### config.mk
export PLATFORM = asap7
export DESIGN_NAME = wide_alu_sequencer
export DESIGN_NICKNAME = d
export VERILOG_FILES = /design/src/rtl/wide_alu_sequencer_pkg.sv /design/src/rtl/wide_alu_sequencer.sv
export SDC_FILE = /design/constraint.sdc
export NUM_CORES = 1
export LEC_CHECK = 0
export ABC_CLOCK_PERIOD_IN_PS = 200
export BUFFER_PORTS_ARGS = -buffer_cell BUFx2_ASAP7_75t_R
export CAP_MARGIN = 20
export CELL_PAD_IN_SITES_DETAIL_PLACEMENT = 2
export CELL_PAD_IN_SITES_GLOBAL_PLACEMENT = 2
export CORE_ASPECT_RATIO = 1.25
export CORE_MARGIN = 2.5
export CORE_UTILIZATION = 35
export CORNER = BC
export CTS_BUF_LIST = BUFx16f_ASAP7_75t_R
export CTS_CLUSTER_DIAMETER = 30
export CTS_CLUSTER_SIZE = 40
export DETAILED_ROUTE_END_ITERATION = 12
export PLACE_DENSITY_LB_ADDON = 0.1
export SYNTH_ARGS = -nofsm -noshare
export SYNTH_HDL_FRONTEND = slang
export SYNTH_SLANG_ARGS = --single-unit
### constraint.sdc
# times in ps, capacitances in fF
create_clock -name clk -period 200 [get_ports clk]
set_input_delay 30 -clock clk [delete_from_list [all_inputs] [get_ports clk]]
set_output_delay 30 -clock clk [all_outputs]
set_load 2 [all_outputs]
### src/rtl/wide_alu_sequencer_pkg.sv
// Shared ALU encodings and sequencer state type for the multi-byte ALU sequencer.
package alu_defs;

  localparam logic [1:0] OP_ADD = 2'b00;
  localparam logic [1:0] OP_AND = 2'b01;
  localparam logic [1:0] OP_OR  = 2'b10;
  localparam logic [1:0] OP_INV = 2'b11;

  localparam int CZN_C = 0;
  localparam int CZN_Z = 1;
  localparam int CZN_N = 2;

  typedef enum logic [1:0] {
    ST_IDLE = 2'b00,
    ST_RUN  = 2'b01,
    ST_DONE = 2'b10
  } seq_state_t;

endpackage

### src/rtl/wide_alu_sequencer.sv
// Runs an NBYTES-wide ADD/AND/OR through a shared 8-bit ALU, one byte per cycle, LSB first.
// Latency NBYTES+1 cycles start-to-done; start is ignored (not queued) while busy.
module wide_alu_sequencer
  import alu_defs::*;
#(
  parameter int NBYTES = 2
) (
  input  logic                clk,
  input  logic                rst,
  input  logic                start,
  input  logic [1:0]          op,
  input  logic                cin,
  input  logic [8*NBYTES-1:0] opa,
  input  logic [8*NBYTES-1:0] opb,
  output logic                busy,
  output logic                done,
  output logic [8*NBYTES-1:0] res,
  output logic                c_out,
  output logic                z_out,
  output logic                n_out,
  output logic [7:0]          alu_a,
  output logic [7:0]          alu_b,
  output logic [1:0]          alu_op,
  output logic                alu_c,
  input  logic [7:0]          alu_result,
  input  logic [2:0]          alu_czn
);

  localparam int W  = 8 * NBYTES;
  localparam int IW = (NBYTES > 1) ? $clog2(NBYTES) : 1;
  localparam logic [IW-1:0] LAST = IW'(NBYTES - 1);

  seq_state_t     state, state_nxt;
  logic [W-1:0]   a_q, b_q;
  logic [1:0]     op_q;
  logic [IW-1:0]  idx;
  logic           carry_q;
  logic           zacc_q;
  logic           carry_nxt;
  logic           byte_zero;
  logic           accept;
  logic [IW+2:0]  bit_base;

  // Only the carry flag matters; Z/N are rebuilt across the whole word here.
  logic unused_czn;
  assign unused_czn = ^alu_czn[2:1];

  assign bit_base  = {idx, 3'b000};
  assign byte_zero = (alu_result == 8'd0);
  assign carry_nxt = (op_q == OP_ADD) ? alu_czn[CZN_C] : 1'b0;
  assign accept    = (state == ST_IDLE) && start;

  always_ff @(posedge clk or posedge rst) begin
    if (rst) state <= ST_IDLE;
    else     state <= state_nxt;
  end

  always_comb begin
    state_nxt = state;
    busy      = 1'b0;
    done      = 1'b0;
    alu_a     = 8'd0;
    alu_b     = 8'd0;
    alu_op    = OP_ADD;
    alu_c     = 1'b0;
    case (state)
      ST_IDLE: begin
        if (start) state_nxt = (op == OP_INV) ? ST_DONE : ST_RUN;
      end
      ST_RUN: begin
        busy   = 1'b1;
        alu_a  = a_q[bit_base +: 8];
        alu_b  = b_q[bit_base +: 8];
        alu_op = op_q;
        alu_c  = carry_q;
        if (idx == LAST) state_nxt = ST_DONE;
      end
      ST_DONE: begin
        busy      = 1'b1;
        done      = 1'b1;
        state_nxt = ST_IDLE;
      end
      default: state_nxt = ST_IDLE;
    endcase
  end

  always_ff @(posedge clk or posedge rst) begin
    if (rst) begin
      a_q     <= '0;
      b_q     <= '0;
      op_q    <= OP_ADD;
      idx     <= '0;
      carry_q <= 1'b0;
      zacc_q  <= 1'b0;
      res     <= '0;
      c_out   <= 1'b0;
      z_out   <= 1'b0;
      n_out   <= 1'b0;
    end else if (accept) begin
      res <= '0;
      if (op == OP_INV) begin
        c_out <= 1'b0;
        z_out <= 1'b1;
        n_out <= 1'b0;
      end else begin
        a_q     <= opa;
        b_q     <= opb;
        op_q    <= op;
        idx     <= '0;
        carry_q <= (op == OP_ADD) ? cin : 1'b0;
        zacc_q  <= 1'b1;
      end
    end else if (state == ST_RUN) begin
      res[bit_base +: 8] <= alu_result;
      zacc_q             <= zacc_q & byte_zero;
      carry_q            <= carry_nxt;
      if (idx == LAST) begin
        c_out <= carry_nxt;
        z_out <= zacc_q & byte_zero;
        n_out <= alu_result[7];
      end else begin
        idx <= idx + IW'(1);
      end
    end
  end

endmodule

==> metrics.md, run 1 <==
| Metric | Value |
|---|---|
| First-pass GRT wire length | `roughly 1700 um` |
| Net Sw Frac | `0.3463` |
| Die Y | `between 15 and 20 um` |
| Minimum clock period | `between 150 and 200 ps` |
| Gr usage total | `0.05434` |
| Num rows | `43` |
| Antenna Nets Post-Route | `0` |
| Initial DRC count | `a little under 70` |
| Hold WS | `just under 8 ps` |
| Commonest non-fill, non-tap cell in the layout | `BUFx2` |
| CP endpoint kind | `output port` |
| Synth warnings | `1` |
| # diodes | `0` |
| Starting density of the core | `0.3664` |
| Clock skew | `2.311 ps` |
| Port-buffer cells | `between 80 and 90` |
| Drt pass-1 iters | `4` |
| Via/cell ratio | `6.055` |
| WP data arrival | `approximately 170 ps` |
| VDD IR-drop max | `approximately 14000 uV` |
| CP max-delay cell | `DFFASRHQNx1` |
| Cell mode on critical path | `BUFx3` |
| Proportion of layout cells with a drive suffix above 1 | `0.4104` |
| Core Area | `111.0 um^2` |
| Sequential cell area | `21.99 um^2` |
| Hold Buf Count CTS | `0` |
| Hold/Removal Path Class | `input port to flop` |
| Seq pwr share | `0.314` |
| Vias | `between 3000 and 4000` |
| Final Max Tran Viols | `0` |
| CP cell instances | `BUFx3 > INVx5 > NAND2x1 > OA211x2 > BUFx3` |
| DRC | `0` |
| Clock Tree Buf Depth | `2` |
| Mapped cell area | `around 41 um^2` |
| CTS tree | `done` |
| Final RePlAce weighted congestion | `between 0.5 and 0.6` |
| Root Buffer Master | `BUFx16f` |
| Die W | `approximately 15 um` |
| Flops & latches, synth | `between 50 and 60` |
| Max incr delay on CP | `~45 ps` |
| Worst skew pair latency | `about 36 ps` |
| Clock transition at the registers of the reported paths | `a little over 8 ps` |
| Vias in the first global route | `3166` |
| Mapped Cells | `about 270` |
| Final Hold Fails | `0` |
| Fillers | `748` |
| Int Power | `between 1.5 and 2 mW` |
| Critical Path RT | `roughly 170 ps` |
| Gate power share | `0.462` |
| Cell Pwr Density | `~50000 nW/um^2` |
| Maxcap violations | `0` |
| Final number of setup-violating endpoints | `0` |
| Crit path max-delay family | `buffers and inverters` |
| Clock sinks | `58` |
| Layout Nets | `between 400 and 500` |
| Final wirelength | `~1100 um` |
| Commonest non-fill, non-tap cells in the layout | `BUFx2, DFFASRHQNx1, TIEHIx1` |
| RSZ-0062 raised after global routing | `yes` |
| TritonCTS buffer count | `9` |
| Crit-path max FO | `7` |
| Final period utilization | `0.9786` |
| Total congestion overflow | `0` |
| P&R area growth vs syn | `36.79%` |
| Worst path buffer plus inverter count | `3` |
| H-tree depth | `3` |
| Worst slew margin | `0.7128` |
| DIE AREA | `about 250 um^2` |
| Count of cell types in the netlist | `25` |
| Ports placed on the boundary | `89` |
| Pleak | `27.09 nW` |
| CP startpoint kind | `flop` |
| Status | `finished clean` |
| Setup CP Type | `flop to output port` |
| Slew @ Worst Pin | `between 90 and 100 ps` |
| Register area share after synthesis | `0.5407` |
| Hpwl dp | `around 850 um` |
| Fmax | `5.109 GHz` |
| Multi-input logic area | `15.15 um^2` |
| Largest net degree at the start of global routing | `28` |
| Pwr Total | `~2.8 mW` |
| Sw Pwr | `roughly 0.96 mW` |
| Synthesized area per cell | `between 0.15 and 0.2 um^2` |
| Fraction of power consumed by the clock network | `0.224` |
| WL/cell | `about 2.2 um` |
-- state kept, by name, indices dropped and copies added, names as in the netlist --
signal	flops
idx	1
carry_q	1
state	2
a_q	16
n_out	1
res	16
op_q	2
z_out	1
zacc_q	1
c_out	1
b_q	16
-- synth_stat cells (all sizes together) --
master	count	area share
NAND3	1	0.0039
AND3	3	0.0065
NAND2	36	0.079
AOI22	2	0.0072
OR3	1	0.0022
AND4	3	0.0075
AOI21	1	0.0029
OR4	2	0.0050
OA211	16	0.046
OA21	36	0.090
AO32	17	0.049
OA31	1	0.0054
OR2	1	0.0022
DFFASRHQN	58	0.54
BUF	18	0.042
NOR2	6	0.013
INV	42	0.046
TIEHI	1	0.0011
OAI21	2	0.0057
AO21	20	0.043
AND2	1	0.0022
-- kinds of logic (layout without fill, tap and decap cells) --
family,count (synthesis),after routing,synth area share
other cells,1,58,0.001076
simple gates,54,54,0.1212
compound gates,95,95,0.2492
flops,58,58,0.5407
buf+inv,60,159,0.08785
-- worst register-to-register path, stage by stage (launching register included) --
cell	delay (ps)
DFFASRHQNx1	45
BUFx3	22
BUFx3	16
INVx2	18
AND3x1	27
NOR2x1	22
AO32x1	32
-- path summary, 6_finish.rpt --
check	startpoint	to	slack [ps]	cells after the start
min in group asynchronous	rst	b_q[4]	9	2
setup / recovery	idx	alu_a[2]	4	5
setup reg to reg	idx	res[9]	11	6
hold / removal	opb[0]	b_q[0]	8	2
hold reg to reg	z_out	z_out	40	1
max in group asynchronous	rst	res[13]	132	3
-- routing by layer --
layer | global-route usage | vias to the layer above | wire length (um)
M7 | 0 | - | 0
M6 | 0 | 0 | 0
M5 | 0.02923 | 0 | 89
M4 | 0.04053 | 62 | 144
M3 | 0.1036 | 168 | 524
M2 | 0.09530 | 1704 | 369
M1 | - | 1154 | -
-- layout make-up --
| type | count | area share |
|---|---|---|
| Sequential cell | 58 | 0.3953 |
| Clock inverter | 6 | 0.006029 |
| Tap cell | 86 | 0.04509 |
| Inverter | 42 | 0.03434 |
| Clock buffer | 9 | 0.05190 |
| Timing Repair Buffer | 100 | 0.1473 |
| Tie cell | 58 | 0.04561 |
| Timing Repair inverter | 2 | 0.002097 |
| Multi-Input combinational cell | 149 | 0.2723 |
-- power by group through the flow --
stage / Sequential, mW / Clock (mW) / Combinational (mW)
2_1_floorplan: 0.869 / 0 / 0.949
3_3_place_gp: 0.878 / 0 / 1.20
3_5_place_dp: 0.882 / 0 / 1.21
4_1_cts: 0.873 / 0.628 / 1.25
5_1_grt: 0.883 / 0.643 / 1.36
6_report: 0.870 / 0.622 / 1.28
-- per-stage QoR --
stage	instances	setup WS, ps	instance area, um^2	setup TNS [ps]	util
after detailed placement	490	16.03	51.37	0	0.4629
after global placement	490	18.22	51.37	0	0.4629
after floorplan	325	18.81	43.16	0	-
final	510	4.271	55.62	0	0.5012
after global routing	510	-1.393	55.62	-2.200	0.5012
after CTS	509	1.408	55.05	0	0.4961
-- timing repair --
action                                  4_1_cts  5_1_grt
setup buffers                                 3        0
endpoints found under the setup margin       17       13
cloned                                        1        1
resized for setup                             6       16
pin swaps                                     0        8
No activity file was read; power rests on OpenSTA's default activity.
==> run 2: changes to the inputs <==
--- a/config.mk
+++ b/config.mk
@@ -5,14 +5,13 @@
 export SDC_FILE = /design/constraint.sdc
 export NUM_CORES = 1
 export LEC_CHECK = 0
+export ABC_AREA = 1
 export ABC_CLOCK_PERIOD_IN_PS = 200
 export BUFFER_PORTS_ARGS = -buffer_cell BUFx2_ASAP7_75t_R
 export CAP_MARGIN = 20
-export CELL_PAD_IN_SITES_DETAIL_PLACEMENT = 2
-export CELL_PAD_IN_SITES_GLOBAL_PLACEMENT = 2
 export CORE_ASPECT_RATIO = 1.25
 export CORE_MARGIN = 2.5
-export CORE_UTILIZATION = 35
+export CORE_UTILIZATION = 54
 export CORNER = BC
 export CTS_BUF_LIST = BUFx16f_ASAP7_75t_R
 export CTS_CLUSTER_DIAMETER = 30
==> run 2 against run 1 <==
Against the previous run:
- die area fell by 22%
- critical path depth did not move
- sequential power rose by 4.9%
- total power fell by 5.1%
- flip-flop and latch count did not move
- largest power group unchanged
- the flow now finishes with violations (setup timing)
- via count fell by 4.6%
- final area rose by 4.7%
- critical path type unchanged
- combinational power fell by 16%
- critical endpoint is now alu_a[5]
==> metrics.md, run 2 <==
| Metric | Value |
|---|---|
| Status | `finished, violations left (was finished clean)` |
| Gate power share | `0.412 (was 0.462)` |
| Slew @ Worst Pin | `130.2 ps (was 91.91 ps)` |
| CP startpoint kind | `flop (unchanged)` |
| Mapped Cells | `260 (was 268)` |
| Register area share after synthesis | `0.5129 (was 0.5407)` |
| Commonest non-fill, non-tap cells in the layout | `BUFx2, DFFASRHQNx1, TIEHIx1 (unchanged)` |
| Final number of setup-violating endpoints | `7 (was 0)` |
| Clock transition at the registers of the reported paths | `8 ps (about the same)` |
| Vias in the first global route | `2813 (was 3166)` |
| RSZ-0062 raised after global routing | `yes (unchanged)` |
| Final RePlAce weighted congestion | `0.5382 (was 0.5070)` |
| Worst reg2reg endpoint | `a_q[15] (was res[9])` |
| Clock Tree Buf Depth | `2 (unchanged)` |
| Worst Min Path Start | `opb[5] (was opb[0])` |
| First-pass GRT wire length | `1438 um (was 1698 um)` |
| Main synth FF type | `DFFASRHQNx1 (unchanged)` |
| Crit-path max FO | `7 (unchanged)` |
| # diodes | `0 (unchanged)` |
| Port-buffer cells | `86 (unchanged)` |
| Largest registers | `a_q: 16 flops, b_q: 16 flops, res: 16 flops (unchanged)` |
| Pleak | `27.92 nW (was 27.09 nW)` |
| Worst path buffer plus inverter count | `3 (unchanged)` |
| Worst slew margin | `0.5933 (was 0.7128)` |
| Worst skew pair latency | `36 ps (about the same)` |
| Synth async-reset ratio | `1.000 (unchanged)` |
| Synthesized area per cell | `0.1649 um^2 (was 0.1517 um^2)` |
| Num rows | `36 (was 43)` |
| Mapped cell area | `42.87 um^2 (was 40.66 um^2)` |
| Int Power | `1.616 mW (was 1.813 mW)` |
| Final Hold Fails | `0 (unchanged)` |
| Fraction of power consumed by the clock network | `0.241 (was 0.224)` |
| Sw Pwr | `1.016 mW (was 0.9604 mW)` |
| Vias | `2946 (was 3088)` |
| Starting density of the core | `0.5594 (was 0.3664)` |
| Fin util | `0.7599 (was 0.5012)` |
| Layout Nets | `473 (was 469)` |
| Largest net degree at the start of global routing | `59 (was 28)` |
| Seq pwr share | `0.347 (was 0.314)` |
| Minimum clock period | `201.5 ps (was 195.7 ps)` |
| CTS tree | `done (unchanged)` |
| Most frequent cells after synthesis | `DFFASRHQNx1, NOR2x1, AOI21x1, INVx1, OAI22x1 (was DFFASRHQNx1, INVx1, OA21x2, NAND2x1, AO21x1)` |
| Ports placed on the boundary | `89 (unchanged)` |
| H-tree depth | `3 (unchanged)` |
| DIE AREA | `194.0 um^2 (was 249.6 um^2)` |
| Worst setup margin | `-1.527 ps (was 4.271 ps)` |
| CP endpoint | `alu_a[5] (was alu_a[2])` |
| Die Y | `14.96 um (was 17.05 um)` |
| P&R area growth vs syn | `35.85% (was 36.79%)` |
| Net Sw Frac | `0.3861 (was 0.3463)` |
| Count of cell types in the netlist | `21 (was 25)` |
| Hold/Removal Path Class | `input port to flop (unchanged)` |
| Failing checks | `setup timing` |
| CP endpoint kind | `output port (unchanged)` |
| Critical Path RT | `170 ps (about the same)` |
| Root Buffer Master | `BUFx16f (unchanged)` |
| Fmax | `4.962 GHz (was 5.109 GHz)` |
| Via/cell ratio | `5.880 (was 6.055)` |
| Most frequent cell after synthesis | `DFFASRHQNx1 (unchanged)` |
| Area post-placement | `53.73 um^2 (was 51.37 um^2)` |
| Maxcap violations | `0 (unchanged)` |
| Final Max Tran Viols | `0 (unchanged)` |
| Pre-CTS WS | `11.84 ps (was 16.03 ps)` |
| Hold Buf Count CTS | `0 (unchanged)` |
| Synth area leaders | `DFFASRHQNx1, OAI22x1, NOR2x1, AOI21x1, INVx1 (was DFFASRHQNx1, OA21x2, NAND2x1, AO32x1, OA211x2)` |
| Gr usage total | `0.05868 (was 0.05434)` |
| Hold WS | `6.037 ps (was 7.759 ps)` |
| Worst setup path start | `state[1] (was idx)` |
| Antenna Nets Post-Route | `0 (unchanged)` |
| Core Area | `76.63 um^2 (was 111.0 um^2)` |
| Total congestion overflow | `0 (unchanged)` |
| Setup CP Type | `flop to output port (unchanged)` |
| Final period utilization | `1.008 (was 0.9786)` |
| Cell Pwr Density | `45210 nW/um^2 (was 49860 nW/um^2)` |
| TritonCTS buffer count | `9 (unchanged)` |
| Synth area leader | `DFFASRHQNx1 (unchanged)` |
| WL/cell | `1.836 um (was 2.212 um)` |
| Synth warnings | `1 (unchanged)` |
| VDD IR-drop max | `10990 uV (was 14200 uV)` |
| Clock skew | `2.317 ps (was 2.311 ps)` |
| Final wirelength | `920 um (was 1128 um)` |
| WP data arrival | `172 ps (was 166 ps)` |
| Reg2Reg Depth | `7 (was 6)` |
| Pwr Total | `2.633 mW (was 2.773 mW)` |
| Cell mode on critical path | `BUFx6f (was BUFx3)` |
| Crit path max-delay family | `buffers and inverters (unchanged)` |
| Proportion of layout cells with a drive suffix above 1 | `0.3147 (was 0.4104)` |
| Critical Path Stages | `5 (unchanged)` |
| Hpwl dp | `722.5 um (was 846.6 um)` |
| Clock sinks | `58 (unchanged)` |
| Initial DRC count | `72 (was 69)` |
| Die W | `12.97 um (was 14.64 um)` |
| Fin area | `58.23 um^2 (was 55.62 um^2)` |
| Worst R2R Start | `state[0] (was idx)` |
| Slack of the worst reg-to-reg path | `7 ps (was 11 ps)` |
| CP max-delay cell | `DFFASRHQNx1 (unchanged)` |
| CP cell instances | `BUFx6f > NAND3x2 > BUFx6f > OAI22x1 > BUFx3 (was BUFx3 > INVx5 > NAND2x1 > OA211x2 > BUFx3)` |
| Drt pass-1 iters | `2 (was 4)` |
| Flops & latches, synth | `58 (unchanged)` |
| Share of the synthesized area in the top cell type | `0.5129 (was 0.5407)` |
| DRC | `0 (unchanged)` |
| Max incr delay on CP | `46 ps (was 45 ps)` |
| Commonest non-fill, non-tap cell in the layout | `BUFx2 (unchanged)` |
==> run 2: kinds of logic (layout without fill, tap and decap cells) <==
kind of cell,count (synthesis),after routing,share of synthesized area
compound gates,77,77,0.2293
buf+inv,48,160,0.07687
flops,58,58,0.5129
other cells,1,58,0.001020
simple gates,76,76,0.1799
==> run 2: final cells by class <==
cell class	instances	area, um^2
sequential	58	21.99
tie	58	2.537
clock buffer	9	2.887
fill	396	18.40
multi-input combinational	153	17.54
tap	72	2.100
clock inverter	7	0.4520
inverter	35	1.575
timing repair buffer	109	9.156
==> run 2: metrics by stage <==
stage	TNS [ps]	instances
CTS	0	502
detailed placement	0	477
finish	-8.828	501
global route	-98.45	501
floorplan	0	317
global placement	0	477
==> run 2: how the worst min path moves through the flow <==
stage,end,depth (start not counted)
global route,a_q[0],3
floorplan,res[7],2
global placement,res[5],1
detailed placement,res[6],1
finish,b_q[5],3
CTS,a_q[2],3
==> run 2: timing repair <==
action / 4_1_cts / 5_1_grt
gates resized for setup: 16 / 10
cloned: 2 / 0
setup buffers: 7 / 0
pin swaps: 0 / 5
setup endpoints to repair: 20 / 20
==> run 2: worst register-to-register path, delay by kind of cell, from the launching register on <==
family | cells | stage delay, ps
AO/OA/AOI/OAI | 1 | 10
buffers and inverters | 2 | 57
AND/OR/NAND/NOR | 4 | 60
flip-flops | 1 | 50
==> run 2: per-layer routing <==
| layer | up-vias | wire (um) | global-route usage |
|---|---|---|---|
| M3 | 201 | 422 | 0.1098 |
| M4 | 53 | 150 | 0.04529 |
| M2 | 1573 | 279 | 0.1050 |
| M1 | 1117 | - | - |
| M6 | 0 | 0 | 0 |
| M5 | 2 | 68 | 0.03149 |
| M7 | - | 0 | 0 |
==> run 2: power by group through the flow <==
| stage | sequential [mW] | clock [mW] | combinational, mW |
|---|---|---|---|
| after floorplan | 0.905 | 0 | 0.770 |
| after CTS | 0.916 | 0.638 | 1.09 |
| after detailed placement | 0.927 | 0 | 1.02 |
| final | 0.913 | 0.635 | 1.08 |
| after global placement | 0.923 | 0 | 1.01 |
| after global routing | 0.931 | 0.653 | 1.14 |
==> run 3: changes to the inputs <==
--- a/config.mk
+++ b/config.mk
@@ -17,7 +17,7 @@
 export CTS_CLUSTER_DIAMETER = 30
 export CTS_CLUSTER_SIZE = 40
 export DETAILED_ROUTE_END_ITERATION = 12
-export PLACE_DENSITY_LB_ADDON = 0.1
+export PLACE_DENSITY = 0.82
 export SYNTH_ARGS = -nofsm -noshare
 export SYNTH_HDL_FRONTEND = slang
 export SYNTH_SLANG_ARGS = --single-unit
==> run 3 against run 2 <==
Against the previous run:
- sequential power rose by 0.4%
- count of clock-buffer cells in the layout unchanged
- hold slack worse by 2.2 ps
- register-to-register slack improved by 2 ps
- critical path depth is the same
- fmax down 1.1%
- largest cell class unchanged
- the flow still finishes with violations (setup timing)
- largest power group unchanged
- flip-flop and latch count unchanged
- first-iteration DRC count increased by 22%
- routed wire length is 5.8% higher
- clock power increased by 3%
==> metrics.md, run 3 (synthesis results as in run 2) <==
| Metric | Value |
|---|---|
| Status | `finished, violations left (unchanged)` |
| Failing checks | `setup timing (unchanged)` |
| Critical Path Stages | `5 (unchanged)` |
| DIE AREA | `194.0 um^2 (unchanged)` |
| Top Layer Used | `M5` |
| CP startpoint kind | `flop (unchanged)` |
| Hold WS | `3.798 ps (was 6.037 ps)` |
| Crit path max-delay family | `buffers and inverters (unchanged)` |
| Reg2Reg Depth | `8 (was 7)` |
| Wire length on M4 | `139 um (was 150 um)` |
| Cell Pwr Density | `45760 nW/um^2 (was 45210 nW/um^2)` |
| Clock sinks | `58 (unchanged)` |
| Starting density of the core | `0.5594 (unchanged)` |
| RSZ-0062 raised after global routing | `yes (unchanged)` |
| Final Hold Fails | `0 (unchanged)` |
| Hold/Removal Path Class | `input port to flop (unchanged)` |
| Final period utilization | `1.019 (was 1.008)` |
| # diodes | `0 (unchanged)` |
| Maxcap violations | `0 (unchanged)` |
| Antenna Nets Post-Route | `0 (unchanged)` |
| Slack of the worst reg-to-reg path | `9 ps (was 7 ps)` |
| Port-buffer cells | `86 (unchanged)` |
| Num rows | `36 (unchanged)` |
| Routed length on M2 | `306 um (was 279 um)` |
| CP endpoint | `alu_a[2] (was alu_a[5])` |
| Commonest non-fill, non-tap cells in the layout | `BUFx2, DFFASRHQNx1, TIEHIx1 (unchanged)` |
| CTS tree | `done (unchanged)` |
| Largest registers | `a_q: 16 flops, b_q: 16 flops, res: 16 flops (unchanged)` |
| Largest net degree at the start of global routing | `59 (unchanged)` |
| Fmax | `4.909 GHz (was 4.962 GHz)` |
| Max incr delay on CP | `46 ps (about the same)` |
| Hold Buf Count CTS | `0 (unchanged)` |
| Worst R2R Start | `state[1] (was state[0])` |
| Worst path buffer plus inverter count | `3 (unchanged)` |
| Worst setup path start | `state[1] (unchanged)` |
| Sequential cell area | `21.99 um^2 (unchanged)` |
| Worst skew pair latency | `37 ps (was 36 ps)` |
| Worst slew margin | `0.5428 (was 0.5933)` |
| H-tree depth | `3 (unchanged)` |
| Ports placed on the boundary | `89 (unchanged)` |
| Setup CP Type | `flop to output port (unchanged)` |
| Total congestion overflow | `0 (unchanged)` |
| Critical Path RT | `170 ps (about the same)` |
| Setup TNS | `-38.02 ps (was -8.828 ps)` |
| Proportion of layout cells with a drive suffix above 1 | `0.3401 (was 0.3147)` |
| Initial DRC count | `88 (was 72)` |
| Slew @ Worst Pin | `146.3 ps (was 130.2 ps)` |
| Layout Nets | `488 (was 473)` |
| Drt pass-1 iters | `4 (was 2)` |
| Clock transition at the registers of the reported paths | `9 ps (was 8 ps)` |
| Cell mode on critical path | `BUFx6f (unchanged)` |
| Vias | `3063 (was 2946)` |
| WP data arrival | `174 ps (was 172 ps)` |
| M3 wire length | `453 um (was 422 um)` |
| WL/cell | `1.886 um (was 1.836 um)` |
| CP endpoint kind | `output port (unchanged)` |
| Minimum clock period | `203.7 ps (was 201.5 ps)` |
| Die W | `12.97 um (unchanged)` |
| Commonest non-fill, non-tap cell in the layout | `BUFx2 (unchanged)` |
| Vias in the first global route | `2961 (was 2813)` |
| First-pass GRT wire length | `1510 um (was 1438 um)` |
| Worst reg2reg endpoint | `a_q[2] (was a_q[15])` |
| Pleak | `30.35 nW (was 27.92 nW)` |
| Gr usage total | `0.06114 (was 0.05868)` |
| Final number of setup-violating endpoints | `16 (was 7)` |
| Crit-path max FO | `6 (was 7)` |
| P&R area growth vs syn | `39.83% (was 35.85%)` |
| DRC | `0 (unchanged)` |
| Fillers | `356 (was 396)` |
| CP cell instances | `BUFx6f > NAND3x2 > BUFx6f > OAI22x1 > BUFx3 (unchanged)` |
| Clock Tree Buf Depth | `2 (unchanged)` |
| Final Max Tran Viols | `0 (unchanged)` |
| CP max-delay cell | `DFFASRHQNx1 (unchanged)` |
| Root Buffer Master | `BUFx16f (unchanged)` |
| Worst setup margin | `-3.714 ps (was -1.527 ps)` |
| Multi-input logic area | `17.54 um^2 (unchanged)` |
| Hpwl dp | `733.4 um (was 722.5 um)` |
| VDD IR-drop max | `10950 uV (was 10990 uV)` |
| Die Y | `14.96 um (unchanged)` |
| Via/cell ratio | `5.936 (was 5.880)` |
| Final wirelength | `973 um (was 920 um)` |
| Clock skew | `3.945 ps (was 2.317 ps)` |
| Core Area | `76.63 um^2 (unchanged)` |
| Final RePlAce weighted congestion | `0.5356 (was 0.5382)` |
| TritonCTS buffer count | `9 (unchanged)` |
run 3: cell types whose count changed in the layout (fill, tap and decap cells not counted), sizes merged:
cell	before	now
BUF	118	133
run 3: repair_timing:
item | CTS | global route
endpoints found under the setup margin | 20 | 19
setup buffers | 7 | 14
resized for setup | 21 | 12
pin swaps | 0 | 5
gates cloned | 1 | 2
run 3: how the worst min path moves through the flow:
stage	startpoint	cells past startpoint	end	slack, ps
floorplan	alu_result[7]	2	res[7]	31
global placement	res[7]	1	res[7]	37
detailed placement	res[11]	1	res[11]	38
CTS	opa[1]	3	a_q[1]	4
global route	opa[12]	3	a_q[12]	3
finish	opb[13]	3	b_q[13]	4
run 3: metrics by stage:
step	cell area [um^2]	instances	util	setup slack, ps	power, mW
3_5_place_dp	53.58	476	0.6992	11.58	1.941
3_3_place_gp	53.58	476	0.6992	12.47	1.922
4_1_cts	58.25	500	0.7601	-1.547	2.675
6_report	59.94	516	0.7822	-3.714	2.743
5_1_grt	59.94	516	0.7822	-8.652	2.836
2_1_floorplan	45.36	317	-	22.53	1.674
run 3: layout make-up:
type | count | area share
clock buffer | 9 | 0.04816
sequential | 58 | 0.3668
tap | 72 | 0.03503
inverter | 35 | 0.02651
tie | 58 | 0.04233
timing repair buffer | 124 | 0.1795
clock inverter | 7 | 0.009000
multi-input combinational | 153 | 0.2926
run 3: worst reg2reg max path, stage by stage (launching register included):
cell and delay (ps):
DFFASRHQNx1 46, BUFx3 18, BUFx3 16, NAND2x2 12
NOR2x2 12, NAND2x2 19, BUFx6f 25, NOR2x1 19
AOI21x1 10
run 3: power breakdown:
part / internal, mW / switching, mW / total (mW)
combinational: 0.536 / 0.636 / 1.17
clock: 0.425 / 0.230 / 0.654
sequential: 0.725 / 0.192 / 0.917
run 3: routing by layer:
layer | up-vias | GRT usage
M7 | - | 0
M6 | 0 | 0
M5 | 0 | 0.03578
M4 | 56 | 0.04053
M3 | 202 | 0.1119
M2 | 1657 | 0.1156
M1 | 1148 | -
